`config.mk`:
```
export PLATFORM = asap7
export DESIGN_NAME = qmult_pipe
export DESIGN_NICKNAME = d
export VERILOG_FILES = /design/src/rtl/qmult_pipe.sv
export SDC_FILE = /design/constraint.sdc
export NUM_CORES = 1
export LEC_CHECK = 0
export BUFFER_PORTS_ARGS = -buffer_cell BUFx2_ASAP7_75t_R
export CORE_MARGIN = 1
export CORE_UTILIZATION = 55
export CORNER = BC
export DETAILED_ROUTE_END_ITERATION = 6
export HOLD_SLACK_MARGIN = 2.0
export PLACE_DENSITY = 0.79
export SYNTH_ARGS = -nofsm -noshare
export SYNTH_HDL_FRONTEND = slang
export SYNTH_SLANG_ARGS = --single-unit
```
`constraint.sdc`:
```
# times in ps, capacitances in fF
create_clock -name clk -period 876 [get_ports clk]
set_clock_uncertainty 20 [all_clocks]
set_input_delay 43.8 -clock clk [delete_from_list [all_inputs] [get_ports clk]]
set_output_delay 43.8 -clock clk [all_outputs]
set_load 2 [all_outputs]
```
`src/rtl/qmult_pipe.sv`:
```
// Three-stage, multi-lane sign-magnitude Q-format multiplier with valid/ready flow control.
// Rounding/saturation modes travel with each beat; overflow is flagged per lane and accumulated in sticky bits.
module qmult_pipe #(
  parameter int Q     = 9,
  parameter int N     = 16,
  parameter int LANES = 2
) (
  input  logic                 clk,
  input  logic                 rst,
  input  logic                 in_valid,
  output logic                 in_ready,
  input  logic [LANES*N-1:0]   in_a,
  input  logic [LANES*N-1:0]   in_b,
  input  logic                 in_round,
  input  logic                 in_sat,
  output logic                 out_valid,
  input  logic                 out_ready,
  output logic [LANES*N-1:0]   out_result,
  output logic [LANES-1:0]     out_ovr,
  output logic [LANES-1:0]     ovr_sticky,
  input  logic                 ovr_clr
);

  localparam int W1 = 2*N-2;   // raw magnitude product width
  localparam int W2 = 2*N-1;   // rounded width, leaves room for the carry
  localparam int WK = W2-Q;    // bits kept once the fraction below Q is dropped
  localparam logic [W2-1:0] HALF_ULP = {{(W2-1){1'b0}}, 1'b1} << (Q-1);

  logic                        en_s;
  logic                        v1_r, rnd1_r, sat1_r;
  logic [LANES-1:0]            sgn1_r;
  logic [LANES-1:0][W1-1:0]    mag1_r;
  logic                        v2_r, sat2_r;
  logic [LANES-1:0]            sgn2_r;
  logic [LANES-1:0][WK-1:0]    mag2_r;

  logic [LANES-1:0]            sgn_s;
  logic [LANES-1:0][W1-1:0]    prod_s;
  logic [LANES-1:0][W2-1:0]    rnd_sum_s;
  logic [LANES-1:0]            ovf_s;
  logic [LANES-1:0][N-2:0]     rmag_s;
  logic [LANES-1:0][N-1:0]     res_s;

  assign en_s     = !out_valid | out_ready;
  assign in_ready = en_s;

  // Per-lane datapath: sign/product, rounding add, then overflow, saturation and -0 suppression.
  always_comb begin
    sgn_s     = '0;
    prod_s    = '0;
    rnd_sum_s = '0;
    ovf_s     = '0;
    rmag_s    = '0;
    res_s     = '0;
    for (int k = 0; k < LANES; k++) begin
      sgn_s[k]     = in_a[k*N+N-1] ^ in_b[k*N+N-1];
      prod_s[k]    = W1'(in_a[k*N +: N-1]) * W1'(in_b[k*N +: N-1]);
      rnd_sum_s[k] = {1'b0, mag1_r[k]} + (rnd1_r ? HALF_ULP : {W2{1'b0}});
      ovf_s[k]     = |mag2_r[k][WK-1:N-1];
      rmag_s[k]    = (ovf_s[k] & sat2_r) ? {(N-1){1'b1}} : mag2_r[k][N-2:0];
      res_s[k]     = {sgn2_r[k] & (rmag_s[k] != {(N-1){1'b0}}), rmag_s[k]};
    end
  end

  // Pipeline registers; every stage holds together while the output is stalled.
  always_ff @(posedge clk) begin
    if (rst) begin
      v1_r       <= 1'b0;
      rnd1_r     <= 1'b0;
      sat1_r     <= 1'b0;
      sgn1_r     <= {LANES{1'b0}};
      mag1_r     <= '0;
      v2_r       <= 1'b0;
      sat2_r     <= 1'b0;
      sgn2_r     <= {LANES{1'b0}};
      mag2_r     <= '0;
      out_valid  <= 1'b0;
      out_result <= {(LANES*N){1'b0}};
      out_ovr    <= {LANES{1'b0}};
    end else if (en_s) begin
      v1_r       <= in_valid;
      rnd1_r     <= in_round;
      sat1_r     <= in_sat;
      sgn1_r     <= sgn_s;
      mag1_r     <= prod_s;
      v2_r       <= v1_r;
      sat2_r     <= sat1_r;
      sgn2_r     <= sgn1_r;
      for (int k = 0; k < LANES; k++) begin
        mag2_r[k] <= rnd_sum_s[k][W2-1:Q];
      end
      out_valid  <= v2_r;
      out_result <= res_s;
      out_ovr    <= ovf_s;
    end else begin
      out_valid  <= out_valid;
    end
  end

  // Sticky overflow: a transferred overflowing beat sets, ovr_clr clears, set has priority.
  always_ff @(posedge clk) begin
    if (rst) begin
      ovr_sticky <= {LANES{1'b0}};
    end else begin
      ovr_sticky <= (ovr_clr ? {LANES{1'b0}} : ovr_sticky) |
                    ((out_valid & out_ready) ? out_ovr : {LANES{1'b0}});
    end
  end

endmodule

```
==> results of run 1 <==
## stage by stage
stage / hold WS, ps / setup WS, ps / power, µW / util (%)
2_1_floorplan: 16.87 / 225.7 / 4332 / -
3_3_place_gp: 17.60 / 208.9 / 4586 / 56.77
3_5_place_dp: 18.18 / 200.4 / 4631 / 56.77
4_1_cts: 4.742 / 261.8 / 4991 / 58.36
5_1_grt: 2.511 / 232.6 / 5182 / 58.36
6_report: 3.534 / 258.6 / 4970 / 58.36
## metal layers
metal	routed length [µm]	GRT usage, %	vias to the layer above
M7	0	0	-
M6	0	0	0
M5	96	1.498	0
M4	488	1.625	75
M3	2693	21.24	1082
M2	1938	25.05	11280
M1	-	-	7364
## Yosys cell counts
cell type | number | area (µm²)
AND3x1 | 80 | 6.998
NOR2x1 | 118 | 10.32
OAI21x1 | 22 | 2.566
OR2x2 | 51 | 4.461
AO222x2 | 1 | 0.1750
AND4x1 | 27 | 2.756
AOI221x1 | 1 | 0.2041
XNOR2x2 | 143 | 22.93
OAI22x1 | 4 | 0.5832
AND5x1 | 3 | 0.3499
DFFHQNx1 | 134 | 39.07
OR3x2 | 8 | 0.8165
MAJx2 | 50 | 6.561
NAND3x1 | 3 | 0.4811
AO21x1 | 52 | 4.549
OA22x2 | 4 | 0.5832
OR5x1 | 2 | 0.2333
BUFx2 | 126 | 9.185
AO211x2 | 1 | 0.2333
OR3x1 | 57 | 4.986
NAND2x1 | 106 | 9.273
AOI21x1 | 18 | 2.100
OA31x2 | 3 | 0.6561
OA211x2 | 38 | 4.432
OA21x2 | 81 | 8.267
OA33x2 | 2 | 0.2916
AND2x2 | 471 | 41.20
AOI211x1 | 32 | 5.599
NOR3x1 | 3 | 0.4811
AO32x1 | 12 | 1.400
INVx1 | 589 | 25.76
NOR2x2 | 2 | 0.2916
AO31x2 | 4 | 0.9331
FAx1 | 319 | 65.11
OR4x1 | 5 | 0.5103
AO22x1 | 6 | 0.7873
XOR2x2 | 79 | 12.67
AO221x1 | 4 | 0.5832
## power by group through the flow
stage                     registers [µW]  clock network, µW  logic (µW)
after global placement               448                  0        4140
after floorplan                      441                  0        3890
after global routing                 447                367        4370
after detailed placement             449                  0        4180
final                                443                358        4170
after CTS                            443                358        4190
## cells by family (layout without fill, tap and decap cells)
logic type	Yosys count	after routing	synth area share, %
AND/OR/NAND/NOR	936	936	27.87
XOR/XNOR	222	222	11.93
AO/OA/AOI/OAI	285	285	11.37
adder cells (fa/ha/maj)	369	369	24.02
flip-flops	134	134	13.09
buffers and inverters	715	737	11.71
## what timing repair did
item | 4_1_cts | 5_1_grt
endpoints found under the hold margin | 4 | 0
hold buffers | 4 | 0
resized for setup | 0 | 0
## critical path: cells and delay by family
| family | cells | cell delay, ps |
|---|---|---|
| xor+xnor | 2 | 66 |
| fa+ha+maj | 6 | 218 |
| compound gates | 5 | 104 |
| simple gates | 5 | 97 |
| buf+inv | 6 | 99 |
## how the worst min path moves through the flow
stage | start | to | cells after the start
2_1_floorplan | v2_r$_SDFFE_PP0P_ | out_valid$_SDFFE_PP0P_ | 1
3_3_place_gp | v2_r$_SDFFE_PP0P_ | out_valid$_SDFFE_PP0P_ | 1
3_5_place_dp | v2_r$_SDFFE_PP0P_ | out_valid$_SDFFE_PP0P_ | 1
4_1_cts | in_sat | sat1_r$_SDFFE_PP0P_ | 3
5_1_grt | in_sat | sat1_r$_SDFFE_PP0P_ | 3
6_report | in_sat | sat1_r$_SDFFE_PP0P_ | 3
## area by class of cell
cell class	count	area, µm²
well taps	170	4.957
repair buffers	116	8.573
clock inverters	9	1.094
flip-flops and latches	134	39.07
clock buffers	23	7.042
multi-input cells	1812	224.4
fillers	2666	221.9
inverters	589	25.79
## sequential cells by signal (all words and copies together) (netlist names)
signal,count
v1_r,1
out_result,32
ovr_sticky,2
sgn2_r,2
mag1_r,44
out_ovr,2
out_valid,1
mag2_r,44
sgn1_r,2
rnd1_r,1
sat1_r,1
v2_r,1
sat2_r,1
==> results_dict.tcl, run 1 <==
set metrics [dict create \
    ys_ff_latch 134 \
    drive_gt1_share_pct 40.55 \
    post_drt_wl_per_cell_um 1.828 \
    nets 3060 \
    cts.clk_slew.worst_paths_ps 10 \
    syn_area_per_cell_um2 0.1121 \
    htreeDepth 4 \
    hpwl_mm 4.318 \
    yosysWarnings 1 \
    cp_slowest_cell "FAx1" \
    start_util_pct 56.00 \
    crit_path_start "in_b[17]" \
    routed_via_density 6.939 \
    gp_congestion 0.5833 \
    clock_latency_ps 60 \
    rrSetupSlack_ps 388 \
    diodes 0 \
    final_cell_mix "588 x INVx1, 471 x AND2x2, 319 x FAx1" \
    maxSlewViolCount 0 \
    r2r_end "mag1_r[29]$_SDFFE_PP0P_" \
    drv_cap 0 \
    antenna_left 0 \
    static-leakage-power_uw 0.2322 \
    grt-ovfl-total 0 \
    clkPwrFrac_pct 7.2 \
    rsz0062_at_grt "false" \
    cts_sinks 134 \
    port_buffers 108 \
    period_minus_slack_ps 617.4 \
    worst_pin_slew_ps 281.9 \
    p_comb_share_pct 83.9 \
    stdcell_count 2853 \
    max-slew-margin-rel_pct 11.92 \
    route.vias.total 19800 \
    firstDrtPassIters 5 \
    grt.total_usage_pct 10.20 \
    worstPathCellList "BUFx2 > AND2x2 > FAx1 > INVx1 > FAx1 > INVx1 > FAx1 > INVx1 > FAx1 > INVx1 > FAx1 > INVx1 > FAx1 > XOR2x2 > AND3x1 > NAND2x1 > OR2x2 > OR3x1 > OA211x2 > AO21x1 > OAI21x1 > AO221x1 > XNOR2x2 > AOI21x1" \
    first_iter_violations 475 \
    cp_common_cell "FAx1" \
    seq_power_share_pct 8.9 \
    stdcell_area_um2 311.0 \
    fp.dieW_um 25.29 \
    swShare_pct 42.27 \
    ir_drop_mv 8.594 \
    crit_fanout 17 \
    dp.cells 2817 \
    clock.fmax_mhz 1620 \
    worst_setup_path_start_kind "input pin" \
    cp.arrival_ps 637 \
    io_pins 109 \
    p_int_uw 2869 \
    syn_area_um2 298.4 \
    r2r_start "out_valid$_SDFFE_PP0P_" \
    synth_cell_types 38 \
    setup_violations 0 \
    synth_nets 3051 \
    finalSetupTns_ps 0 \
    die_area_um2 639.7 \
    status "finished clean" \
    cts_tree "done" \
    wl_mm 5.216 \
    die_h_um 25.29 \
    place_area_um2 302.6 \
    p_sw_uw 2100 \
    grt_pass1_wl_mm 9.009 \
    reg2regPathDepth 6 \
    grt_pass1_vias 19600 \
    worstSetupPathType "input pin to register" \
    postCtsSetupBuffers 0 \
    post-route-period-util_pct 70.48 \
    cts-root-buf "BUFx8" \
    p_per_area_mw_per_mm2 15980 \
    final_hold_viol_count 0 \
    numCtsBuffers 17 \
    critPathMaxStageDelay_ps 59 \
    grt_max_degree 117 \
    placementRows 85 \
    hp-class "input pin to register" \
    cp-endpoint "mag1_r[56]$_SDFFE_PP0P_" \
    clock_path_buffers 2 \
    core_area_um2 532.9 \
    cp-end-kind "register" \
    synthCells 2661 \
    required_ps 896 \
    mostFrequentLayoutCell "INVx1" \
    syn_to_final_growth_pct 4.212 \
    ys_seq_area_share_pct 13.09 \
    drc 0 \
]
Power figures use the tool's default switching activity.
==> run 2: changes to the inputs <==
Clock period 876 ps to 580 ps, I/O delays scaled along.
==> run 2 against run 1 <==
Compared with the run above:
- register-to-register slack worse by 260 ps
- utilization up 3.6 points
- first-iteration DRC count down 19%
- largest cell class unchanged
==> results_dict.tcl, run 2 (synthesized netlist as in run 1, its figures left out) <==
set metrics [dict create \
    status "finished clean" \
    cp_slowest_cell "FAx1" \
    register_area_um2 39.07 \
    wl_mm 5.342 \
    start_util_pct 56.00 \
    reg_top3 "mag1_r x44, mag2_r x44, out_result x32" \
    crit_family "adder cells" \
    grt_pass1_wl_mm 9.335 \
    ir_drop_mv 15.20 \
    cp-end-kind "register" \
    hpwl_mm 4.623 \
    mostFrequentLayoutCell "INVx1" \
    placementRows 85 \
    die_h_um 25.29 \
    p_per_area_mw_per_mm2 25070 \
    hold_end "mag2_r[3]$_SDFFE_PP0P_" \
    drive_gt1_share_pct 44.94 \
    syn_to_final_growth_pct 10.67 \
    firstDrtPassIters 4 \
    final_cell_mix "588 x INVx1, 461 x AND2x2, 319 x FAx1" \
    numCtsBuffers 17 \
    nets 3272 \
    final_hold_viol_count 0 \
    die_area_um2 639.7 \
    grt-ovfl-total 0 \
    post_drt_wl_per_cell_um 1.743 \
    rrSetupSlack_ps 126 \
    grt_max_degree 109 \
    r2r_start "rnd1_r$_SDFFE_PP0P_" \
    fp.dieW_um 25.29 \
    fillCellCount 2625 \
    worstSetupPathType "input pin to register" \
    clock.fmax_mhz 1791 \
    max-slew-margin-rel_pct 44.55 \
    path_buf_inv 7 \
    cts_tree "done" \
    place_area_um2 321.1 \
    cp.arrival_ps 583 \
    routed_via_density 6.757 \
    crit_fanout 11 \
    grt.total_usage_pct 10.51 \
    critPathMaxStageDelay_ps 48 \
    r2r_end "mag2_r[21]$_SDFFE_PP0P_" \
    gp_congestion 0.6062 \
    static-leakage-power_uw 0.2486 \
    worst_setup_path_start_kind "input pin" \
    htreeDepth 4 \
    stdcell_area_um2 330.2 \
    reg2regPathDepth 13 \
    multi_input_area_um2 225.0 \
    core_area_um2 532.9 \
    stdcell_count 3065 \
    hold_path_startpoint "rst" \
    port_buffers 108 \
    antenna_left 0 \
    worst_pin_slew_ps 177.4 \
    cts_sinks 134 \
    hp-class "input pin to register" \
    first_iter_violations 383 \
    diodes 0 \
    required_ps 605 \
    clock_latency_ps 59 \
    io_pins 109 \
    drc 0 \
    period_minus_slack_ps 558.4 \
    clock_path_buffers 2 \
    post-route-period-util_pct 96.28 \
    cp_common_cell "FAx1" \
    cts-root-buf "BUFx8" \
    drv_cap 0 \
    min_path_cells 2 \
    maxSlewViolCount 0 \
    grt_pass1_vias 20680 \
    cts.clk_slew.worst_paths_ps 9 \
    route.vias.total 20710 \
    setup_violations 0 \
    dp.cells 3014 \
]
==> run 2: worst max path at each step <==
stage / startpoint / slack, ps / end / cells after the start
6_report: in_b[5] / 22 / mag1_r[26]$_SDFFE_PP0P_ / 25
3_3_place_gp: in_b[2] / -36 / mag1_r[26]$_SDFFE_PP0P_ / 24
2_1_floorplan: in_a[13] / -25 / mag1_r[27]$_SDFFE_PP0P_ / 26
4_1_cts: in_b[2] / 15 / mag1_r[26]$_SDFFE_PP0P_ / 24
5_1_grt: in_b[5] / -1 / mag1_r[26]$_SDFFE_PP0P_ / 25
3_5_place_dp: in_b[2] / -45 / mag1_r[26]$_SDFFE_PP0P_ / 24
==> run 2: final cells by class <==
| class | count | area share [%] |
|---|---|---|
| inverters | 589 | 7.810 |
| clock buffers | 25 | 2.155 |
| clock inverters | 7 | 0.1854 |
| flip-flops and latches | 134 | 11.83 |
| repair buffers | 328 | 8.371 |
| multi-input cells | 1812 | 68.15 |
| well taps | 170 | 1.501 |
==> run 2: timing repair <==
item                                    CTS  global route
gates resized for setup                   0             0
endpoints found under the setup margin    0             3
setup buffers                             0             3
hold buffers                             16             0
hold endpoints to repair                 16             0
==> run 2: layer usage <==
layer,wire length [µm],GRT usage [%]
M2,1918,25.05
M3,2844,22.62
M4,488,1.540
M5,91,1.511
M6,0,0
M7,0,0
==> run 2: power breakdown <==
group / internal, µW / switching, µW
clock: 355 / 169
sequential: 576 / 94.4
combinational: 4030 / 3060
total: 4960 / 3320
==> run 2: metrics by stage <==
step | power (µW) | setup TNS, ps | utilization, % | worst slack, ps | hold WS, ps
3_3_place_gp | 7657 | -379.6 | 60.25 | -35.90 | 17.57
4_1_cts | 8275 | 0 | 61.92 | 15.00 | 4.790
3_5_place_dp | 7743 | -586.5 | 60.25 | -45.38 | 17.89
2_1_floorplan | 6550 | -154.4 | - | -25.23 | 16.87
5_1_grt | 8628 | -2.241 | 61.97 | -1.249 | 5.808
6_report | 8279 | 0 | 61.97 | 21.57 | 5.278
==> run 3: changes to the inputs <==
Settings changed: CELL_PAD_IN_SITES_DETAIL_PLACEMENT from default to 0, CELL_PAD_IN_SITES_GLOBAL_PLACEMENT from default to 1, CORE_UTILIZATION 55 to 53, PLACE_DENSITY 0.79 to 0.93.
Clock period 580 ps to 650 ps, I/O delays scaled along.
==> run 3 against run 2 <==
Compared with the run above:
- die area is 3.5% higher
- critical path depth decreased by 1
- setup slack gained 38 ps
- sequential share of layout area grew 0.55 points
- count of clock-buffer cells in the layout decreased by 5
- sequential cell count stayed put
- critical path type unchanged
- worst hold slack got worse by 1.1 ps
- cell count decreased by 4.5%
- wire length increased by 0.77%
- clock power decreased by 23%
- combinational power is 20% lower
- global-route usage down 0.29 points
- highest routed layer unchanged
==> results_dict.tcl, run 3 (synthesized netlist as in run 1, its figures left out) <==
set metrics [dict create \
    clock_path_buffers 2 \
    clkPwrFrac_pct 6.0 \
    htreeDepth 4 \
    swShare_pct 42.57 \
    hp-class "input pin to register" \
    reg2regPathDepth 13 \
    period_minus_slack_ps 590.2 \
    rsz0062_at_grt "false" \
    drive_gt1_share_pct 42.08 \
    crit_fanout 13 \
    min_path_cells 4 \
    drc 0 \
    cp.arrival_ps 614 \
    routed_via_density 6.857 \
    fin_ws_ps 59.77 \
    required_ps 674 \
    io_pins 109 \
    worstSetupPathType "input pin to register" \
    antenna_left 0 \
    clock_latency_ps 61 \
    post-route-period-util_pct 90.81 \
    p_comb_share_pct 85.0 \
    wl_m3_mm 2.767 \
    seq_power_share_pct 8.9 \
    worstPathCellList "BUFx2 > AND2x2 > FAx1 > INVx1 > FAx1 > INVx1 > FAx1 > INVx1 > FAx1 > INVx1 > FAx1 > INVx1 > FAx1 > XOR2x2 > AND3x1 > NAND2x1 > OR2x2 > OR3x1 > OA211x2 > AO21x1 > OAI21x1 > AO221x1 > XNOR2x2 > AOI21x1" \
    setup_violations 0 \
    grt_pass1_vias 19900 \
    cts.clk_slew.worst_paths_ps 10 \
    port_buffers 108 \
    critPathMaxStageDelay_ps 60 \
    worst_setup_path_start_kind "input pin" \
    r2r_end "mag2_r[21]$_SDFFE_PP0P_" \
    firstDrtPassIters 4 \
    finalSetupTns_ps 0 \
    start_util_pct 53.71 \
    syn_to_final_growth_pct 5.765 \
    diodes 0 \
    fp.dieW_um 25.73 \
    nets 3132 \
    die_area_um2 661.9 \
    gp_congestion 0.5963 \
    ir_drop_mv 12.83 \
    grt.total_usage_pct 10.22 \
    status "finished clean" \
    clock.fmax_mhz 1694 \
    grt-ovfl-total 0 \
    cts_sinks 134 \
    worst_pin_slew_ps 174.4 \
    cp_common_cell "FAx1" \
    r2r_start "rnd1_r$_SDFFE_PP0P_" \
    dr_wl_m4_um 488 \
    cp-end-kind "register" \
    hold_path_startpoint "rst" \
    preCtsSetupSlack_ps 2.354 \
    static-leakage-power_uw 0.2352 \
    p_sw_uw 2848 \
    wl_mm 5.383 \
    p_per_area_mw_per_mm2 21200 \
    cp_slowest_cell "FAx1" \
    placementRows 87 \
    wl_m2_mm 2.047 \
    max-slew-margin-rel_pct 45.49 \
    cts-root-buf "BUFx8" \
    first_iter_violations 398 \
    drv_cap 0 \
    final_hold_viol_count 0 \
    die_h_um 25.73 \
    numCtsBuffers 17 \
    grt_max_degree 67 \
    route.vias.total 20080 \
    cts_tree "done" \
    rrSetupSlack_ps 192 \
    hold_end "mag2_r[11]$_SDFFE_PP0P_" \
    post_drt_wl_per_cell_um 1.838 \
    final_cell_mix "588 x INVx1, 471 x AND2x2, 319 x FAx1" \
    fillCellCount 2920 \
    p_int_uw 3843 \
    mostFrequentLayoutCell "INVx1" \
    core_area_um2 555.6 \
    hpwl_mm 4.583 \
    maxSlewViolCount 0 \
    grt_pass1_wl_mm 9.325 \
    reg_top3 "mag1_r x44, mag2_r x44, out_result x32" \
]
run 3: how the worst max path moves through the flow:
stage / start / end / cells after the start
floorplan: in_a[13] / mag1_r[27]$_SDFFE_PP0P_ / 26
global placement: in_a[7] / mag1_r[26]$_SDFFE_PP0P_ / 24
detailed placement: in_a[7] / mag1_r[26]$_SDFFE_PP0P_ / 24
CTS: in_b[17] / mag1_r[56]$_SDFFE_PP0P_ / 24
global route: in_b[17] / mag1_r[56]$_SDFFE_PP0P_ / 24
finish: in_b[17] / mag1_r[56]$_SDFFE_PP0P_ / 24
run 3: worst max-delay path, delay by kind of cell:
kind	cells	cell delay [ps]
compound gates	5	102
xor+xnor	2	67
fa+ha+maj	6	214
buf+inv	6	94
simple gates	5	96
run 3: what timing repair did:
action | 4_1_cts | 5_1_grt
setup buffers | 0 | 0
endpoints found under the setup margin | 0 | 0
hold buffers | 15 | 0
hold endpoints to repair | 24 | 0
gates resized for setup | 0 | 0
run 3: area by class of cell:
cell class	instances	area, µm²	share of cell area [%]
repair buffers	188	14.71	4.661
flip-flops and latches	134	39.07	12.38
clock buffers	20	5.570	1.765
inverters	589	25.79	8.172
multi-input cells	1812	224.4	71.11
well taps	174	5.074	1.608
clock inverters	11	0.9477	0.3003
run 3: metal layers:
metal | vias to the layer above | GRT usage [%] | share of wire (%)
M3 | 1089 | 21.16 | 51
M5 | 0 | 1.278 | 1.5
M2 | 11410 | 25.25 | 38
M7 | - | 0 | 0
M4 | 75 | 1.836 | 9.1
M1 | 7506 | - | -
M6 | 0 | 0 | 0
run 3: power by group through the flow:
| stage | sequential, µW | combinational (µW) | clock [µW] |
|---|---|---|---|
| after floorplan | 594 | 5240 | 0 |
| after global placement | 604 | 5660 | 0 |
| after detailed placement | 606 | 5710 | 0 |
| after CTS | 598 | 5710 | 405 |
| after global routing | 603 | 5960 | 416 |
| final | 598 | 5690 | 404 |
run 3: metrics by stage:
stage | total power (µW) | util (%) | instance area (µm²) | hold WS [ps] | cells
after detailed placement | 6313 | 55.44 | 308.0 | 18.31 | 2882
final | 6691 | 56.81 | 315.6 | 4.181 | 2928
after global routing | 6982 | 56.81 | 315.6 | 3.196 | 2928
after floorplan | 5838 | - | 298.4 | 16.87 | 2661
after global placement | 6261 | 55.44 | 308.0 | 17.51 | 2882
after CTS | 6717 | 56.81 | 315.6 | 2.689 | 2928
